--- src/rtl/univ_shift_register_if.sv ---
// Handshake and data bundle for univ_shift_register: the controller drives the
// master side, the register sits on the slave side.
interface univ_shift_register_if #(
    parameter int N  = 10,
    parameter int AW = 4
);
    logic          load;
    logic [N-1:0]  data_in;
    logic          start;
    logic [2:0]    op;
    logic [AW-1:0] amt;
    logic          ser_in;
    logic [N-1:0]  parout;
    logic          ser_out;
    logic          carry;
    logic          zero;
    logic          busy;
    logic          done;

    modport master (
        output load, data_in, start, op, amt, ser_in,
        input  parout, ser_out, carry, zero, busy, done
    );

    modport slave (
        input  load, data_in, start, op, amt, ser_in,
        output parout, ser_out, carry, zero, busy, done
    );
endinterface

--- src/rtl/univ_shift_register.sv ---
// Universal datapath register: parallel load, bit-serial shift/rotate, INC/DEC,
// with start/busy/done handshake. Define USR_SERIN_EN to fill SHL/SHR from ser_in.
module univ_shift_register #(
    parameter int N  = 10,
    parameter int AW = 4
) (
    input  logic                  clk,
    input  logic                  sclr,
    univ_shift_register_if.slave  bus
);

    typedef enum logic [1:0] {
        IDLE  = 2'd0,
        SHIFT = 2'd1,
        FIN   = 2'd2
    } state_t;

    typedef enum logic [2:0] {
        OP_SHL = 3'b000,
        OP_SHR = 3'b001,
        OP_SAR = 3'b010,
        OP_ROL = 3'b011,
        OP_ROR = 3'b100,
        OP_INC = 3'b101,
        OP_DEC = 3'b110,
        OP_NOP = 3'b111
    } op_t;

    state_t        state;
    op_t           op_q;
    op_t           op_in;
    logic [AW-1:0] cnt;
    logic [N-1:0]  reg_q;
    logic          ser_out_q;
    logic          carry_q;
    logic          busy_q;
    logic          done_q;

    logic [N-1:0]  step_val;
    logic          step_out;
    logic          fill;
    logic [N:0]    inc_sum;
    logic [N:0]    dec_diff;

`ifdef USR_SERIN_EN
    assign fill = bus.ser_in;
`else
    assign fill = 1'b0;
`endif

    assign op_in    = op_t'(bus.op);
    // The extra top bit is the carry (INC) or borrow (DEC) of the N-bit operation.
    assign inc_sum  = {1'b0, reg_q} + (N+1)'(1);
    assign dec_diff = {1'b0, reg_q} - (N+1)'(1);

    always_comb begin
        // NOTE: defaults first so every path assigns every output; no latches.
        step_val = reg_q;
        step_out = ser_out_q;
        case (op_q)
            OP_SHL: begin
                step_val = {reg_q[N-2:0], fill};
                step_out = reg_q[N-1];
            end
            OP_SHR: begin
                step_val = {fill, reg_q[N-1:1]};
                step_out = reg_q[0];
            end
            OP_SAR: begin
                step_val = {reg_q[N-1], reg_q[N-1:1]};
                step_out = reg_q[0];
            end
            OP_ROL: begin
                step_val = {reg_q[N-2:0], reg_q[N-1]};
                step_out = reg_q[N-1];
            end
            OP_ROR: begin
                step_val = {reg_q[0], reg_q[N-1:1]};
                step_out = reg_q[0];
            end
            default: ;
        endcase
    end

    // NOTE: all state updates below are non-blocking so every register samples
    // pre-edge values regardless of statement order.
    always_ff @(posedge clk) begin
        if (sclr) begin
            state     <= IDLE;
            op_q      <= OP_NOP;
            cnt       <= '0;
            reg_q     <= '0;
            ser_out_q <= 1'b0;
            carry_q   <= 1'b0;
            busy_q    <= 1'b0;
            done_q    <= 1'b0;
        end else begin
            done_q <= 1'b0;
            case (state)
                IDLE: begin
                    if (bus.load) begin
                        reg_q <= bus.data_in;
                    end else if (bus.start) begin
                        case (op_in)
                            OP_SHL, OP_SHR, OP_SAR, OP_ROL, OP_ROR: begin
                                op_q <= op_in;
                                cnt  <= bus.amt;
                                if (bus.amt == '0) begin
                                    state  <= FIN;
                                    done_q <= 1'b1;
                                end else begin
                                    state  <= SHIFT;
                                    busy_q <= 1'b1;
                                end
                            end
                            OP_INC: begin
                                {carry_q, reg_q} <= inc_sum;
                                state            <= FIN;
                                done_q           <= 1'b1;
                            end
                            OP_DEC: begin
                                {carry_q, reg_q} <= dec_diff;
                                state            <= FIN;
                                done_q           <= 1'b1;
                            end
                            default: begin
                                state  <= FIN;
                                done_q <= 1'b1;
                            end
                        endcase
                    end
                end
                SHIFT: begin
                    reg_q     <= step_val;
                    ser_out_q <= step_out;
                    cnt       <= cnt - AW'(1);
                    // Last step: leave SHIFT with done already registered.
                    if (cnt == AW'(1)) begin
                        state  <= FIN;
                        busy_q <= 1'b0;
                        done_q <= 1'b1;
                    end
                end
                FIN: begin
                    state <= IDLE;
                end
                default: begin
                    state  <= IDLE;
                    busy_q <= 1'b0;
                end
            endcase
        end
    end

    assign bus.parout  = reg_q;
    assign bus.ser_out = ser_out_q;
    assign bus.carry   = carry_q;
    assign bus.zero    = (reg_q == '0);
    assign bus.busy    = busy_q;
    assign bus.done    = done_q;

endmodule
--- src/flat_wrapper.sv ---
// flat-port wrapper written by rule: the top's interface ports become plain ports
module univ_shift_register_flat 
#(
    parameter int N  = 10,
    parameter int AW = 4
)
  (clk, sclr, bus_load, bus_data_in, bus_start, bus_op, bus_amt, bus_ser_in, bus_parout, bus_ser_out, bus_carry, bus_zero, bus_busy, bus_done);
  univ_shift_register_if #(.N(N), .AW(AW)) bus_i ();
  input  logic clk;
  input  logic sclr;
  input wire logic [$bits(bus_i.load)-1:0] bus_load;
  input wire logic [$bits(bus_i.data_in)-1:0] bus_data_in;
  input wire logic [$bits(bus_i.start)-1:0] bus_start;
  input wire logic [$bits(bus_i.op)-1:0] bus_op;
  input wire logic [$bits(bus_i.amt)-1:0] bus_amt;
  input wire logic [$bits(bus_i.ser_in)-1:0] bus_ser_in;
  output wire logic [$bits(bus_i.parout)-1:0] bus_parout;
  output wire logic [$bits(bus_i.ser_out)-1:0] bus_ser_out;
  output wire logic [$bits(bus_i.carry)-1:0] bus_carry;
  output wire logic [$bits(bus_i.zero)-1:0] bus_zero;
  output wire logic [$bits(bus_i.busy)-1:0] bus_busy;
  output wire logic [$bits(bus_i.done)-1:0] bus_done;
  assign bus_i.load = bus_load;
  assign bus_i.data_in = bus_data_in;
  assign bus_i.start = bus_start;
  assign bus_i.op = bus_op;
  assign bus_i.amt = bus_amt;
  assign bus_i.ser_in = bus_ser_in;
  assign bus_parout = bus_i.parout;
  assign bus_ser_out = bus_i.ser_out;
  assign bus_carry = bus_i.carry;
  assign bus_zero = bus_i.zero;
  assign bus_busy = bus_i.busy;
  assign bus_done = bus_i.done;
  univ_shift_register #(.N(N), .AW(AW)) u_core (.clk(clk), .sclr(sclr), .bus(bus_i));
endmodule
--- config.mk ---
export PLATFORM = asap7
export DESIGN_NAME = univ_shift_register_flat
export DESIGN_NICKNAME = d
export VERILOG_FILES = /design/src/rtl/univ_shift_register_if.sv /design/src/rtl/univ_shift_register.sv /design/src/flat_wrapper.sv
export SDC_FILE = /design/constraint.sdc
export NUM_CORES = 1
export LEC_CHECK = 0
export ABC_CLOCK_PERIOD_IN_PS = 1310
export BUFFER_PORTS_ARGS = -buffer_cell BUFx3_ASAP7_75t_R
export CORE_MARGIN = 1
export CORE_UTILIZATION = 55
export CORNER = WC
export DETAILED_ROUTE_END_ITERATION = 10
export GPL_ROUTABILITY_DRIVEN = 0
export PLACE_DENSITY_LB_ADDON = 0.25
export SKIP_CTS_REPAIR_TIMING = 1
export SYNTH_ARGS = -nofsm -noshare
export SYNTH_HDL_FRONTEND = slang
export SYNTH_SLANG_ARGS = --single-unit
--- constraint.sdc ---
# times in ps, capacitances in fF
create_clock -name clk -period 1310 [get_ports clk]
set_input_delay 196.5 -clock clk [delete_from_list [all_inputs] [get_ports clk]]
set_output_delay 196.5 -clock clk [all_outputs]
set_load 5 [all_outputs]
==> impl_results.html, run 1 <==
<table>
<tr><th>Metric</th><th>Value</th></tr>
<tr><th colspan="2">Timing</th></tr>
<tr><td>Final worst clock skew</td><td>6.53 ps</td></tr>
<tr><td>Number of endpoints with negative hold slack in the final report</td><td>0</td></tr>
<tr><td>Final setup viols</td><td>0</td></tr>
<tr><td>Final period util</td><td>46.4%</td></tr>
<tr><td>Final setup TNS</td><td>0 ps</td></tr>
<tr><td>Headroom to the max-slew limit</td><td>54.0%</td></tr>
<tr><td>Setup slack after layout</td><td>703 ps</td></tr>
<tr><td>Minimum clock period</td><td>607 ps</td></tr>
<tr><td>Setup repair after global routing missed its margin</td><td>no</td></tr>
<tr><td>Count of pins over their slew limit</td><td>0</td></tr>
<tr><td>Slew @ Worst Pin</td><td>147 ps</td></tr>
<tr><td>Maximum achievable frequency</td><td>1650 MHz</td></tr>
<tr><th colspan="2">Logic synthesis</th></tr>
<tr><td>Fraction of the yosys area taken by sequential cells</td><td>21.7%</td></tr>
<tr><td>Adder-cell share of the synthesized area</td><td>0%</td></tr>
<tr><td>Post-synthesis xor/xnor area fraction</td><td>5.34%</td></tr>
<tr><td>Yosys warning count</td><td>1</td></tr>
<tr><td>Mapped cell area</td><td>30.9 sq um</td></tr>
<tr><td>Combinational family with the most area after synthesis</td><td>compound AO/OA/AOI/OAI gates</td></tr>
<tr><td>Most common flop cell mapped by yosys</td><td>DFFHQNx1_ASAP7_75t_R</td></tr>
<tr><td>Synthesized-area fraction occupied by and/or/nand/nor cells</td><td>28.1%</td></tr>
<tr><td>Post-Syn Instances</td><td>267</td></tr>
<tr><td>Number of nets in the synthesized netlist</td><td>289</td></tr>
<tr><td>Flip-flop and latch count after synthesis</td><td>23</td></tr>
<tr><td>Post-synthesis async set-or-reset flop share</td><td>0%</td></tr>
<tr><td>Library cells used by synthesis</td><td>39</td></tr>
<tr><td>Mean post-synth cell area</td><td>0.116 sq um</td></tr>
<tr><td>Post-synthesis compound-gate area fraction</td><td>32.5%</td></tr>
<tr><th colspan="2">Global route</th></tr>
<tr><td>Global router's overall resource usage</td><td>8.75%</td></tr>
<tr><td>Final global-route overflow total</td><td>0</td></tr>
<tr><td>Largest net degree at the start of global routing</td><td>22</td></tr>
<tr><td>First-pass GRT wire length</td><td>1.01 mm</td></tr>
<tr><td>Vias in the first global route</td><td>2205</td></tr>
<tr><th colspan="2">Die</th></tr>
<tr><td>Width of the die</td><td>9.49 microns</td></tr>
<tr><td>Area of the core</td><td>54.3 sq um</td></tr>
<tr><td>Initial core utilization</td><td>56.8%</td></tr>
<tr><td>FP Rows</td><td>27</td></tr>
<tr><td>I/O pins</td><td>37</td></tr>
<tr><td>Die height</td><td>9.49 microns</td></tr>
<tr><td>Die area</td><td>90.1 sq um</td></tr>
<tr><th colspan="2">Placed design</th></tr>
<tr><td>HPWL reported at the end of detailed placement</td><td>488 microns</td></tr>
<tr><td>Number of port buffers</td><td>35</td></tr>
<tr><td>Pre-CTS setup slack</td><td>717 ps</td></tr>
<tr><td>Placed standard-cell area</td><td>33.0 sq um</td></tr>
<tr><th colspan="2">Pwr</th></tr>
<tr><td>Max rail drop VDD</td><td>0.421 mV</td></tr>
<tr><td>Static power due to leakage</td><td>409 nW</td></tr>
<tr><td>Pwr per Cell Area</td><td>1590 nW/um^2</td></tr>
<tr><th colspan="2">Cells and area</th></tr>
<tr><td>Most common cell after layout, fill and taps aside</td><td>BUFx3_ASAP7_75t_R</td></tr>
<tr><td>Core utilization of the finished layout</td><td>61.6%</td></tr>
<tr><td>Area of the multi-input gates</td><td>20.4 sq um</td></tr>
<tr><td>Area added between synthesis and finish</td><td>8.31%</td></tr>
<tr><td>Top library cells by usage in the layout, fill and taps aside</td><td>BUFx3_ASAP7_75t_R, AO21x1_ASAP7_75t_R, DFFHQNx1_ASAP7_75t_R, INVx1_ASAP7_75t_R, OA21x2_ASAP7_75t_R</td></tr>
<tr><td>Antenna Diode Count</td><td>0</td></tr>
<tr><td>Number of fill cells in the layout</td><td>316</td></tr>
<tr><td>Final instance area</td><td>33.4 sq um</td></tr>
<tr><td>Proportion of layout cells with a drive suffix above 1</td><td>35.9%</td></tr>
<tr><td>Number of nets in the layout</td><td>304</td></tr>
<tr><td>Sequential cell area</td><td>6.71 sq um</td></tr>
<tr><th colspan="2">Worst setup path</th></tr>
<tr><td>Critical Path Start</td><td>u_core.bus.parout[0]</td></tr>
<tr><td>Worst path arrival time</td><td>411 ps</td></tr>
<tr><td>Crit path required time</td><td>1114 ps</td></tr>
<tr><td>Critical setup path kind</td><td>reg -&gt; out</td></tr>
<tr><td>Startpoint of the worst register-to-register path</td><td>u_core.state[0]</td></tr>
<tr><td>Peak fanout along the critical path</td><td>13</td></tr>
<tr><td>Setup crit start kind</td><td>flip-flop</td></tr>
<tr><td>Flop-to-flop setup slack</td><td>828 ps</td></tr>
<tr><td>Type of destination of the critical path</td><td>primary output</td></tr>
<tr><th colspan="2">CTS</th></tr>
<tr><td>Maximum buffer depth of the clock tree</td><td>2</td></tr>
<tr><td>Root buffer cell</td><td>BUFx2_ASAP7_75t_R</td></tr>
<tr><td>TritonCTS clock tree</td><td>done</td></tr>
<tr><td>H-tree depth</td><td>1</td></tr>
<tr><td>Clock insertion delay at the later pin of the skew report</td><td>73 ps</td></tr>
<tr><td>Total CTS buffers</td><td>3</td></tr>
<tr><td>Number of sinks handled by clock tree synthesis</td><td>23</td></tr>
<tr><td>Reg clk slew, reported paths</td><td>64 ps</td></tr>
<tr><th colspan="2">Routing</th></tr>
<tr><td>Wire length on M4</td><td>78 microns</td></tr>
<tr><td>M3 WL post-DR</td><td>280 microns</td></tr>
<tr><td>M2 routed wirelength after detailed routing</td><td>253 microns</td></tr>
<tr><td>DR top layer</td><td>M5</td></tr>
<tr><td>Antenna viol nets, final</td><td>0</td></tr>
<tr><td>Mean routed wirelength per cell</td><td>1.88 microns</td></tr>
<tr><td>Via density</td><td>7.32</td></tr>
<tr><td>Detailed router's first-iteration violation count</td><td>80</td></tr>
<tr><td>Pre-antenna DRT Iters</td><td>4</td></tr>
<tr><td>Detailed-route DRC error count</td><td>0</td></tr>
<tr><td>Vias</td><td>2452</td></tr>
<tr><td>Final WL</td><td>631 microns</td></tr>
<tr><th colspan="2">Min path</th></tr>
<tr><td>Min-Delay Path Class</td><td>reg -&gt; reg</td></tr>
<tr><td>Hold Startpoint</td><td>u_core.bus.ser_out</td></tr>
<tr><th colspan="2">Flow run</th></tr>
<tr><td>Number of violations of the max-capacitance limit</td><td>0</td></tr>
<tr><th colspan="2">Outcome</th></tr>
<tr><td>Status</td><td>finished clean</td></tr>
</table>
==> report_power, final <==
part	switching [mW]	total (mW)	internal, mW
clock network	0.00515	0.00953	0.00437
logic	0.0105	0.0219	0.0110
registers	0.00328	0.0218	0.0185
==> synthesized netlist by cell type (8+ instances only) <==
library cell          count  share of area, %
AO21x1_ASAP7_75t_R       26               7.4
AND4x1_ASAP7_75t_R        8               2.6
NAND2x1_ASAP7_75t_R      18               5.1
OR3x1_ASAP7_75t_R        12               3.4
BUFx2_ASAP7_75t_R        12               2.8
AND2x2_ASAP7_75t_R       10               2.8
AOI21x1_ASAP7_75t_R       8               3.0
DFFHQNx1_ASAP7_75t_R     23                22
NOR2x1_ASAP7_75t_R        8               2.3
AND3x1_ASAP7_75t_R       16               4.5
INVx1_ASAP7_75t_R        22               3.1
OA21x2_ASAP7_75t_R       22               7.3
==> area by class of cell <==
| cell class | count | area share [%] |
|---|---|---|
| multi-input combinational | 191 | 60.9 |
| timing repair buffer | 36 | 9.37 |
| clock buffer | 4 | 1.26 |
| sequential | 23 | 20.1 |
| inverter | 27 | 3.75 |
| tap | 54 | 4.71 |
==> worst max-delay path, cell delays in order, from the launching register on <==
cell	delay (ps)
DFFHQNx1_ASAP7_75t_R	150
AND4x2_ASAP7_75t_R	90
AND4x2_ASAP7_75t_R	58
BUFx3_ASAP7_75t_R	38
==> path summary, 6_finish.rpt <==
kind         cells after the start                   end
min reg2reg                      2    u_core.bus.ser_out
max                              3              bus_zero
max reg2reg                      7  u_core.bus.parout[3]
min                              2    u_core.bus.ser_out
==> stage by stage <==
stage / hold WS (ps) / instances / power [mW]
2_1_floorplan: 94.5 / 267 / 0.0414
3_3_place_gp: 97.0 / 331 / 0.0441
3_5_place_dp: 99.1 / 331 / 0.0442
4_1_cts: 98.0 / 335 / 0.0532
5_1_grt: 103 / 335 / 0.0547
6_report: 96.3 / 335 / 0.0532
==> flip-flops by register name (all words and copies together) (netlist names) <==
name and cells:
u_core.bus.busy 1, u_core.bus.carry 1, u_core.bus.done 1, u_core.bus.parout 10, u_core.bus.ser_out 1, u_core.cnt 4, u_core.op_q 3, u_core.state 2
==> per-layer routing <==
metal,GRT usage [%],vias up
M4,2.43,27
M1,-,980
M3,15.5,178
M6,0,0
M2,22.6,1267
M5,2.16,0
M7,0,-
==> cells by family (layout without fill, tap and decap cells) <==
logic type | count (synthesis) | after routing
xor+xnor | 10 | 10
flops | 23 | 23
simple gates | 92 | 92
compound gates | 89 | 89
buf+inv | 53 | 67
(Power assumes the default switching activity.)
==> run 2: changes to the inputs <==
--- a/config.mk
+++ b/config.mk
@@ -5,7 +5,8 @@
 export SDC_FILE = /design/constraint.sdc
 export NUM_CORES = 1
 export LEC_CHECK = 0
-export ABC_CLOCK_PERIOD_IN_PS = 1310
+export ABC_AREA = 1
+export ABC_CLOCK_PERIOD_IN_PS = 570
 export BUFFER_PORTS_ARGS = -buffer_cell BUFx3_ASAP7_75t_R
 export CORE_MARGIN = 1
 export CORE_UTILIZATION = 55
==> constraint.sdc (replaced) <==
# times in ps, capacitances in fF
create_clock -name clk -period 570 [get_ports clk]
set_input_delay 85.5 -clock clk [delete_from_list [all_inputs] [get_ports clk]]
set_output_delay 85.5 -clock clk [all_outputs]
set_load 5 [all_outputs]
==> run 2 against run 1 <==
Total power grew to 2.7 times the previous value. Utilization up 1.9 points. Clock skew grew 0.48 ps. Final cell count rose by 7.5%. Combinational power rose to 2.9 times the previous value. Sequential share of layout area decreased by 0.73 points. Register-to-register slack lost 720 ps. Critical path depth is 1 higher. Via count is 2.3% lower. Critical endpoint unchanged. Largest power group unchanged.
==> impl_results.html, run 2 <==
<table>
<tr><th>Metric</th><th>Value</th></tr>
<tr><th colspan="2">Die</th></tr>
<tr><td>FP Rows</td><td>27</td></tr>
<tr><td>Die height</td><td>9.54 microns</td></tr>
<tr><td>Width of the die</td><td>9.54 microns</td></tr>
<tr><td>I/O pins</td><td>37</td></tr>
<tr><td>Die area</td><td>90.9 sq um</td></tr>
<tr><td>Area of the core</td><td>54.7 sq um</td></tr>
<tr><td>Initial core utilization</td><td>57.1%</td></tr>
<tr><th colspan="2">Global route</th></tr>
<tr><td>Final global-route overflow total</td><td>0</td></tr>
<tr><td>First-pass GRT wire length</td><td>991 microns</td></tr>
<tr><td>Largest net degree at the start of global routing</td><td>19</td></tr>
<tr><td>Global router's overall resource usage</td><td>8.40%</td></tr>
<tr><td>Vias in the first global route</td><td>2324</td></tr>
<tr><th colspan="2">Timing</th></tr>
<tr><td>Final period util</td><td>83.6%</td></tr>
<tr><td>Slew @ Worst Pin</td><td>137 ps</td></tr>
<tr><td>Final setup TNS</td><td>0 ps</td></tr>
<tr><td>Setup repair after global routing missed its margin</td><td>no</td></tr>
<tr><td>Setup slack after layout</td><td>93.4 ps</td></tr>
<tr><td>Final worst clock skew</td><td>7.01 ps</td></tr>
<tr><td>Count of pins over their slew limit</td><td>0</td></tr>
<tr><td>Minimum clock period</td><td>477 ps</td></tr>
<tr><td>Number of endpoints with negative hold slack in the final report</td><td>0</td></tr>
<tr><td>Maximum achievable frequency</td><td>2100 MHz</td></tr>
<tr><td>Headroom to the max-slew limit</td><td>57.2%</td></tr>
<tr><td>Final worst hold slack</td><td>37.9 ps</td></tr>
<tr><td>Final setup viols</td><td>0</td></tr>
<tr><th colspan="2">Logic synthesis</th></tr>
<tr><td>Fraction of the yosys area taken by sequential cells</td><td>21.5%</td></tr>
<tr><td>Flip-flop and latch count after synthesis</td><td>23</td></tr>
<tr><td>Mapped cell area</td><td>31.2 sq um</td></tr>
<tr><td>Leading cell types by total area after synthesis</td><td>DFFHQNx1_ASAP7_75t_R, AO21x1_ASAP7_75t_R, OAI21x1_ASAP7_75t_R</td></tr>
<tr><td>Commonest cells in the netlist</td><td>AO21x1_ASAP7_75t_R, INVx1_ASAP7_75t_R, DFFHQNx1_ASAP7_75t_R, NAND2x1_ASAP7_75t_R, OA21x2_ASAP7_75t_R</td></tr>
<tr><td>Mean post-synth cell area</td><td>0.110 sq um</td></tr>
<tr><td>Library cells used by synthesis</td><td>32</td></tr>
<tr><td>Library cell with the highest instance count after synthesis</td><td>AO21x1_ASAP7_75t_R</td></tr>
<tr><td>Area share of the leading cell type in the synthesized netlist</td><td>21.5%</td></tr>
<tr><td>Most common flop cell mapped by yosys</td><td>DFFHQNx1_ASAP7_75t_R</td></tr>
<tr><td>Post-Syn Instances</td><td>285</td></tr>
<tr><td>Yosys warning count</td><td>1</td></tr>
<tr><td>Number of nets in the synthesized netlist</td><td>307</td></tr>
<tr><td>Cell taking the most area after synthesis</td><td>DFFHQNx1_ASAP7_75t_R</td></tr>
<tr><td>Post-synthesis async set-or-reset flop share</td><td>0%</td></tr>
<tr><th colspan="2">CTS</th></tr>
<tr><td>H-tree depth</td><td>1</td></tr>
<tr><td>TritonCTS clock tree</td><td>done</td></tr>
<tr><td>Maximum buffer depth of the clock tree</td><td>2</td></tr>
<tr><td>Clock insertion delay at the later pin of the skew report</td><td>75 ps</td></tr>
<tr><td>Reg clk slew, reported paths</td><td>70 ps</td></tr>
<tr><td>Number of sinks handled by clock tree synthesis</td><td>23</td></tr>
<tr><td>Root buffer cell</td><td>BUFx2_ASAP7_75t_R</td></tr>
<tr><td>Total CTS buffers</td><td>3</td></tr>
<tr><th colspan="2">Cells and area</th></tr>
<tr><td>Largest register FFs</td><td>10</td></tr>
<tr><td>Most common cell after layout, fill and taps aside</td><td>AO21x1_ASAP7_75t_R</td></tr>
<tr><td>Proportion of layout cells with a drive suffix above 1</td><td>35.6%</td></tr>
<tr><td>Antenna Diode Count</td><td>0</td></tr>
<tr><td>Top library cells by usage in the layout, fill and taps aside</td><td>AO21x1_ASAP7_75t_R, BUFx3_ASAP7_75t_R, INVx1_ASAP7_75t_R</td></tr>
<tr><td>Area added between synthesis and finish</td><td>11.2%</td></tr>
<tr><td>Number of nets in the layout</td><td>329</td></tr>
<tr><th colspan="2">Worst setup path</th></tr>
<tr><td>Buffers and inverters on the worst path</td><td>1</td></tr>
<tr><td>Kind of cell adding the most delay to the critical path</td><td>flip-flops</td></tr>
<tr><td>Crit path required time</td><td>485 ps</td></tr>
<tr><td>Number of cells on the worst reg-to-reg path</td><td>8</td></tr>
<tr><td>Peak fanout along the critical path</td><td>7</td></tr>
<tr><td>Worst path arrival time</td><td>391 ps</td></tr>
<tr><td>Startpoint of the worst register-to-register path</td><td>u_core.op_q[0]</td></tr>
<tr><td>Critical setup path kind</td><td>reg -&gt; out</td></tr>
<tr><td>Critical Path Slowest Stage Cell</td><td>DFFHQNx1_ASAP7_75t_R</td></tr>
<tr><td>Critical R2R Capture</td><td>u_core.bus.parout[8]</td></tr>
<tr><td>Flop-to-flop setup slack</td><td>112 ps</td></tr>
<tr><td>Type of destination of the critical path</td><td>primary output</td></tr>
<tr><td>Critical Path Max Stage Delay</td><td>138 ps</td></tr>
<tr><td>Worst-path cell chain</td><td>NAND2x2 &gt; NOR2x2 &gt; AND4x1 &gt; BUFx3</td></tr>
<tr><td>Setup crit start kind</td><td>flip-flop</td></tr>
<tr><th colspan="2">Outcome</th></tr>
<tr><td>Status</td><td>finished clean</td></tr>
<tr><th colspan="2">Routing</th></tr>
<tr><td>Antenna viol nets, final</td><td>0</td></tr>
<tr><td>Via density</td><td>6.66</td></tr>
<tr><td>Final WL</td><td>592 microns</td></tr>
<tr><td>Mean routed wirelength per cell</td><td>1.64 microns</td></tr>
<tr><td>Detailed-route DRC error count</td><td>0</td></tr>
<tr><td>Detailed router's first-iteration violation count</td><td>42</td></tr>
<tr><td>Pre-antenna DRT Iters</td><td>3</td></tr>
<tr><td>Vias</td><td>2396</td></tr>
<tr><th colspan="2">Min path</th></tr>
<tr><td>Min-Delay Path Class</td><td>in -&gt; reg</td></tr>
<tr><td>Cells on Worst Hold Path</td><td>2</td></tr>
<tr><td>Hold Startpoint</td><td>sclr</td></tr>
<tr><td>Hold worst-path end</td><td>u_core.state[0]</td></tr>
<tr><th colspan="2">Pwr</th></tr>
<tr><td>Pwr per Cell Area</td><td>4190 nW/um^2</td></tr>
<tr><td>Static power due to leakage</td><td>433 nW</td></tr>
<tr><td>Max rail drop VDD</td><td>1.82 mV</td></tr>
<tr><th colspan="2">Placed design</th></tr>
<tr><td>HPWL reported at the end of detailed placement</td><td>457 microns</td></tr>
<tr><td>Pre-CTS setup slack</td><td>120 ps</td></tr>
<tr><td>Number of port buffers</td><td>35</td></tr>
<tr><th colspan="2">Flow run</th></tr>
<tr><td>Number of violations of the max-capacitance limit</td><td>0</td></tr>
</table>
==> run 2: changes by cell type in the layout (fill, tap and decap cells not counted), sizes merged, moves of 10 or more <==
cell	before	now
AO21	26	43
OAI21	6	22
NOR2	8	22
AOI21	8	19
INV	27	38
NAND2	18	28
==> run 2: worst max path at each step <==
stage / start / endpoint / slack (ps) / cells past startpoint
finish: u_core.bus.parout[0] / bus_zero / 93 / 4
global route: u_core.bus.parout[0] / bus_zero / 77 / 4
CTS: u_core.bus.parout[0] / bus_zero / 93 / 4
detailed placement: bus_load / u_core.bus.parout[7] / 120 / 7
global placement: bus_load / u_core.bus.parout[7] / 121 / 7
floorplan: u_core.op_q[0] / u_core.bus.parout[8] / 190 / 8
==> run 2: final cells by class <==
cell class / count / area [sq um]
timing repair buffer: 36 / 3.13
inverter: 38 / 1.95
sequential: 23 / 6.71
fill: 332 / 20.0
clock buffer: 4 / 0.656
tap: 54 / 1.57
multi-input combinational: 205 / 20.7
==> run 2: power by group <==
group          internal [mW]  switching, mW
clock                 0.0181         0.0130
sequential            0.0439        0.00795
combinational         0.0282         0.0340
total                 0.0901         0.0549
==> run 2: cells by family (layout without fill, tap and decap cells) <==
kind of cell / after synthesis / count (layout) / share of synthesized area (%)
buffers and inverters: 57 / 78 / 12.3
DFF: 23 / 23 / 21.5
and+or+nand+nor: 93 / 93 / 29.0
xor gates and xnor gates: 3 / 3 / 1.54
AOI/OAI and AO/OA: 109 / 109 / 35.7
==> run 2: per-stage QoR <==
step                instance area, sq um  util, %  std cells  total power [mW]
detailed placement                  34.1     62.2        356             0.116
CTS                                 34.7     63.4        360             0.145
finish                              34.7     63.4        360             0.145
global route                        34.7     63.4        360             0.150
global placement                    34.1     62.2        356             0.115
floorplan                           31.2        -        285             0.108
==> run 2: metal layers <==
layer	track usage (%)	share of wire, %	vias to the layer above	wire length [microns]
M2	19.9	42	1263	250
M1	-	-	982	-
M3	16.6	45	130	267
M6	0	0	0	0
M7	0	0	-	0
M5	2.21	3.0	0	18
M4	1.88	9.3	21	55
==> run 3: changes to the inputs <==
--- a/config.mk
+++ b/config.mk
@@ -6,7 +6,7 @@
 export NUM_CORES = 1
 export LEC_CHECK = 0
 export ABC_AREA = 1
-export ABC_CLOCK_PERIOD_IN_PS = 570
+export ABC_CLOCK_PERIOD_IN_PS = 460
 export BUFFER_PORTS_ARGS = -buffer_cell BUFx3_ASAP7_75t_R
 export CORE_MARGIN = 1
 export CORE_UTILIZATION = 55
==> constraint.sdc (replaced) <==
# times in ps, capacitances in fF
create_clock -name clk -period 460 [get_ports clk]
set_input_delay 69 -clock clk [delete_from_list [all_inputs] [get_ports clk]]
set_output_delay 69 -clock clk [all_outputs]
set_load 5 [all_outputs]
==> run 3 against run 2 <==
Final cell count is 0.56% higher. Critical path type unchanged. Final area increased by 0.67%. Worst hold slack lost 17 ps. Sequential cell count unchanged. Clock skew rose by 0.12 ps. Sequential share of layout area increased by 0.080 points. Clock-buffer cell count is the same. Critical path depth unchanged. Non-clock buffer count up 2. Clock power increased by 24%. Die area unchanged. Largest cell class unchanged. Sequential power grew 25%.
==> impl_results.html, run 3 (same netlist as run 2, synthesis figures left out) <==
<table>
<tr><th>Metric</th><th>Value</th></tr>
<tr><th colspan="2">Timing</th></tr>
<tr><td>Setup repair after global routing missed its margin</td><td>no</td></tr>
<tr><td>Count of pins over their slew limit</td><td>0</td></tr>
<tr><td>Final worst clock skew</td><td>7.14 ps</td></tr>
<tr><td>Final period util</td><td>96.6%</td></tr>
<tr><td>Final setup TNS</td><td>0 ps</td></tr>
<tr><td>Final setup viols</td><td>0</td></tr>
<tr><td>Setup slack after layout</td><td>15.6 ps</td></tr>
<tr><td>Maximum achievable frequency</td><td>2250 MHz</td></tr>
<tr><td>Slew @ Worst Pin</td><td>117 ps</td></tr>
<tr><td>Headroom to the max-slew limit</td><td>63.6%</td></tr>
<tr><td>Number of endpoints with negative hold slack in the final report</td><td>0</td></tr>
<tr><td>Minimum clock period</td><td>444 ps</td></tr>
<tr><th colspan="2">Placed design</th></tr>
<tr><td>Placed standard-cell area</td><td>34.2 sq um</td></tr>
<tr><td>Pre-CTS setup slack</td><td>45.7 ps</td></tr>
<tr><td>Number of port buffers</td><td>35</td></tr>
<tr><td>HPWL reported at the end of detailed placement</td><td>454 microns</td></tr>
<tr><th colspan="2">Outcome</th></tr>
<tr><td>Status</td><td>finished clean</td></tr>
<tr><th colspan="2">Min path</th></tr>
<tr><td>Min-Delay Path Class</td><td>in -&gt; reg</td></tr>
<tr><td>Hold worst-path end</td><td>u_core.state[0]</td></tr>
<tr><td>Hold Startpoint</td><td>sclr</td></tr>
<tr><td>Cells on Worst Hold Path</td><td>2</td></tr>
<tr><th colspan="2">CTS</th></tr>
<tr><td>TritonCTS clock tree</td><td>done</td></tr>
<tr><td>Clock insertion delay at the later pin of the skew report</td><td>76 ps</td></tr>
<tr><td>Root buffer cell</td><td>BUFx2_ASAP7_75t_R</td></tr>
<tr><td>H-tree depth</td><td>1</td></tr>
<tr><td>Maximum buffer depth of the clock tree</td><td>2</td></tr>
<tr><td>Reg clk slew, reported paths</td><td>70 ps</td></tr>
<tr><td>Number of sinks handled by clock tree synthesis</td><td>23</td></tr>
<tr><td>Total CTS buffers</td><td>3</td></tr>
<tr><th colspan="2">Routing</th></tr>
<tr><td>M3 WL post-DR</td><td>264 microns</td></tr>
<tr><td>Detailed-route DRC error count</td><td>0</td></tr>
<tr><td>Detailed router's first-iteration violation count</td><td>62</td></tr>
<tr><td>Via density</td><td>6.70</td></tr>
<tr><td>Final WL</td><td>582 microns</td></tr>
<tr><td>Vias</td><td>2427</td></tr>
<tr><td>M2 routed wirelength after detailed routing</td><td>235 microns</td></tr>
<tr><td>Mean routed wirelength per cell</td><td>1.61 microns</td></tr>
<tr><td>Pre-antenna DRT Iters</td><td>2</td></tr>
<tr><td>Antenna viol nets, final</td><td>0</td></tr>
<tr><td>Wire length on M4</td><td>62 microns</td></tr>
<tr><th colspan="2">Pwr</th></tr>
<tr><td>Pint</td><td>0.112 mW</td></tr>
<tr><td>Logic pwr share</td><td>43.0%</td></tr>
<tr><td>Static power due to leakage</td><td>439 nW</td></tr>
<tr><td>Switching fraction of total power</td><td>37.6%</td></tr>
<tr><td>Flop pwr share</td><td>35.8%</td></tr>
<tr><td>Clock power share</td><td>21.2%</td></tr>
<tr><td>Power spent charging and discharging nets</td><td>0.0680 mW</td></tr>
<tr><td>Max rail drop VDD</td><td>1.96 mV</td></tr>
<tr><td>Total chip power</td><td>0.181 mW</td></tr>
<tr><td>Pwr per Cell Area</td><td>5170 nW/um^2</td></tr>
<tr><th colspan="2">Global route</th></tr>
<tr><td>Final global-route overflow total</td><td>0</td></tr>
<tr><td>Vias in the first global route</td><td>2281</td></tr>
<tr><td>Global router's overall resource usage</td><td>8.21%</td></tr>
<tr><td>First-pass GRT wire length</td><td>970 microns</td></tr>
<tr><td>Largest net degree at the start of global routing</td><td>23</td></tr>
<tr><th colspan="2">Cells and area</th></tr>
<tr><td>Top library cells by usage in the layout, fill and taps aside</td><td>AO21x1_ASAP7_75t_R, BUFx3_ASAP7_75t_R, INVx1_ASAP7_75t_R, NAND2x1_ASAP7_75t_R, OA21x2_ASAP7_75t_R</td></tr>
<tr><td>Number of nets in the layout</td><td>331</td></tr>
<tr><td>Antenna Diode Count</td><td>0</td></tr>
<tr><td>Area added between synthesis and finish</td><td>11.9%</td></tr>
<tr><td>Most common cell after layout, fill and taps aside</td><td>AO21x1_ASAP7_75t_R</td></tr>
<tr><td>Core utilization of the finished layout</td><td>63.9%</td></tr>
<tr><td>Final instance area</td><td>34.9 sq um</td></tr>
<tr><td>Proportion of layout cells with a drive suffix above 1</td><td>37.7%</td></tr>
<tr><td>Largest register FFs</td><td>10</td></tr>
<tr><th colspan="2">Worst setup path</th></tr>
<tr><td>Setup crit start kind</td><td>flip-flop</td></tr>
<tr><td>Critical setup path kind</td><td>reg -&gt; out</td></tr>
<tr><td>Peak fanout along the critical path</td><td>7</td></tr>
<tr><td>Critical R2R Capture</td><td>u_core.bus.parout[4]</td></tr>
<tr><td>Startpoint of the worst register-to-register path</td><td>u_core.op_q[0]</td></tr>
<tr><td>Kind of cell adding the most delay to the critical path</td><td>flip-flops</td></tr>
<tr><td>Crit path required time</td><td>391 ps</td></tr>
<tr><td>Flop-to-flop setup slack</td><td>34 ps</td></tr>
<tr><td>Worst path arrival time</td><td>375 ps</td></tr>
<tr><td>Number of cells on the worst reg-to-reg path</td><td>8</td></tr>
<tr><td>Type of destination of the critical path</td><td>primary output</td></tr>
<tr><td>Critical Path Max Stage Delay</td><td>131 ps</td></tr>
<tr><td>Levels on crit path</td><td>4</td></tr>
<tr><td>Buffers and inverters on the worst path</td><td>1</td></tr>
<tr><td>Worst-path cell chain</td><td>NAND2x1 &gt; NOR2x1 &gt; AND4x1 &gt; BUFx3</td></tr>
<tr><td>Critical Path Slowest Stage Cell</td><td>DFFHQNx1_ASAP7_75t_R</td></tr>
<tr><th colspan="2">Die</th></tr>
<tr><td>Die area</td><td>90.9 sq um</td></tr>
<tr><td>FP Rows</td><td>27</td></tr>
<tr><td>I/O pins</td><td>37</td></tr>
<tr><td>Initial core utilization</td><td>57.1%</td></tr>
<tr><td>Die height</td><td>9.54 microns</td></tr>
<tr><td>Width of the die</td><td>9.54 microns</td></tr>
<tr><td>Area of the core</td><td>54.7 sq um</td></tr>
<tr><th colspan="2">Flow run</th></tr>
<tr><td>Number of violations of the max-capacitance limit</td><td>0</td></tr>
</table>
-- run 3: cell types whose count changed in the layout (fill, tap and decap cells not counted), sizes merged --
| cell | change |
|---|---|
| BUF | +2 |
-- run 3: area by class of cell --
class	count	area, sq um
flip-flops and latches	23	6.78
fillers	339	19.8
clock buffers	4	0.656
well taps	54	1.57
repair buffers	38	3.30
inverters	38	1.95
multi-input cells	205	20.7
-- run 3: per-layer routing --
layer | part of all wire, % | vias to the layer above | global-route usage (%)
M1 | - | 986 | -
M2 | 40 | 1290 | 20.3
M3 | 45 | 129 | 15.3
M4 | 11 | 22 | 2.16
M5 | 3.1 | 0 | 2.16
M6 | 0 | 0 | 0
M7 | 0 | - | 0
-- run 3: how the worst max path moves through the flow --
stage	start	endpoint	slack, ps
after detailed placement	u_core.op_q[0]	u_core.bus.parout[2]	46
after floorplan	u_core.op_q[0]	u_core.bus.parout[8]	80
after global routing	u_core.bus.parout[4]	bus_zero	3
final	u_core.bus.parout[4]	bus_zero	16
after global placement	u_core.op_q[0]	u_core.bus.parout[3]	51
after CTS	u_core.bus.parout[1]	bus_zero	-2
-- run 3: metrics by stage --
stage	instances	hold WS, ps
floorplan	285	82.2
global placement	358	93.0
detailed placement	358	94.9
CTS	362	20.2
global route	362	18.8
finish	362	21.4
-- run 3: power groups by stage --
stage	Sequential, mW	Clock, mW	Combinational [mW]
6_report	0.0648	0.0383	0.0777
5_1_grt	0.0654	0.0392	0.0810
4_1_cts	0.0642	0.0384	0.0779
3_5_place_dp	0.0661	0	0.0777
3_3_place_gp	0.0661	0	0.0770
2_1_floorplan	0.0602	0	0.0735
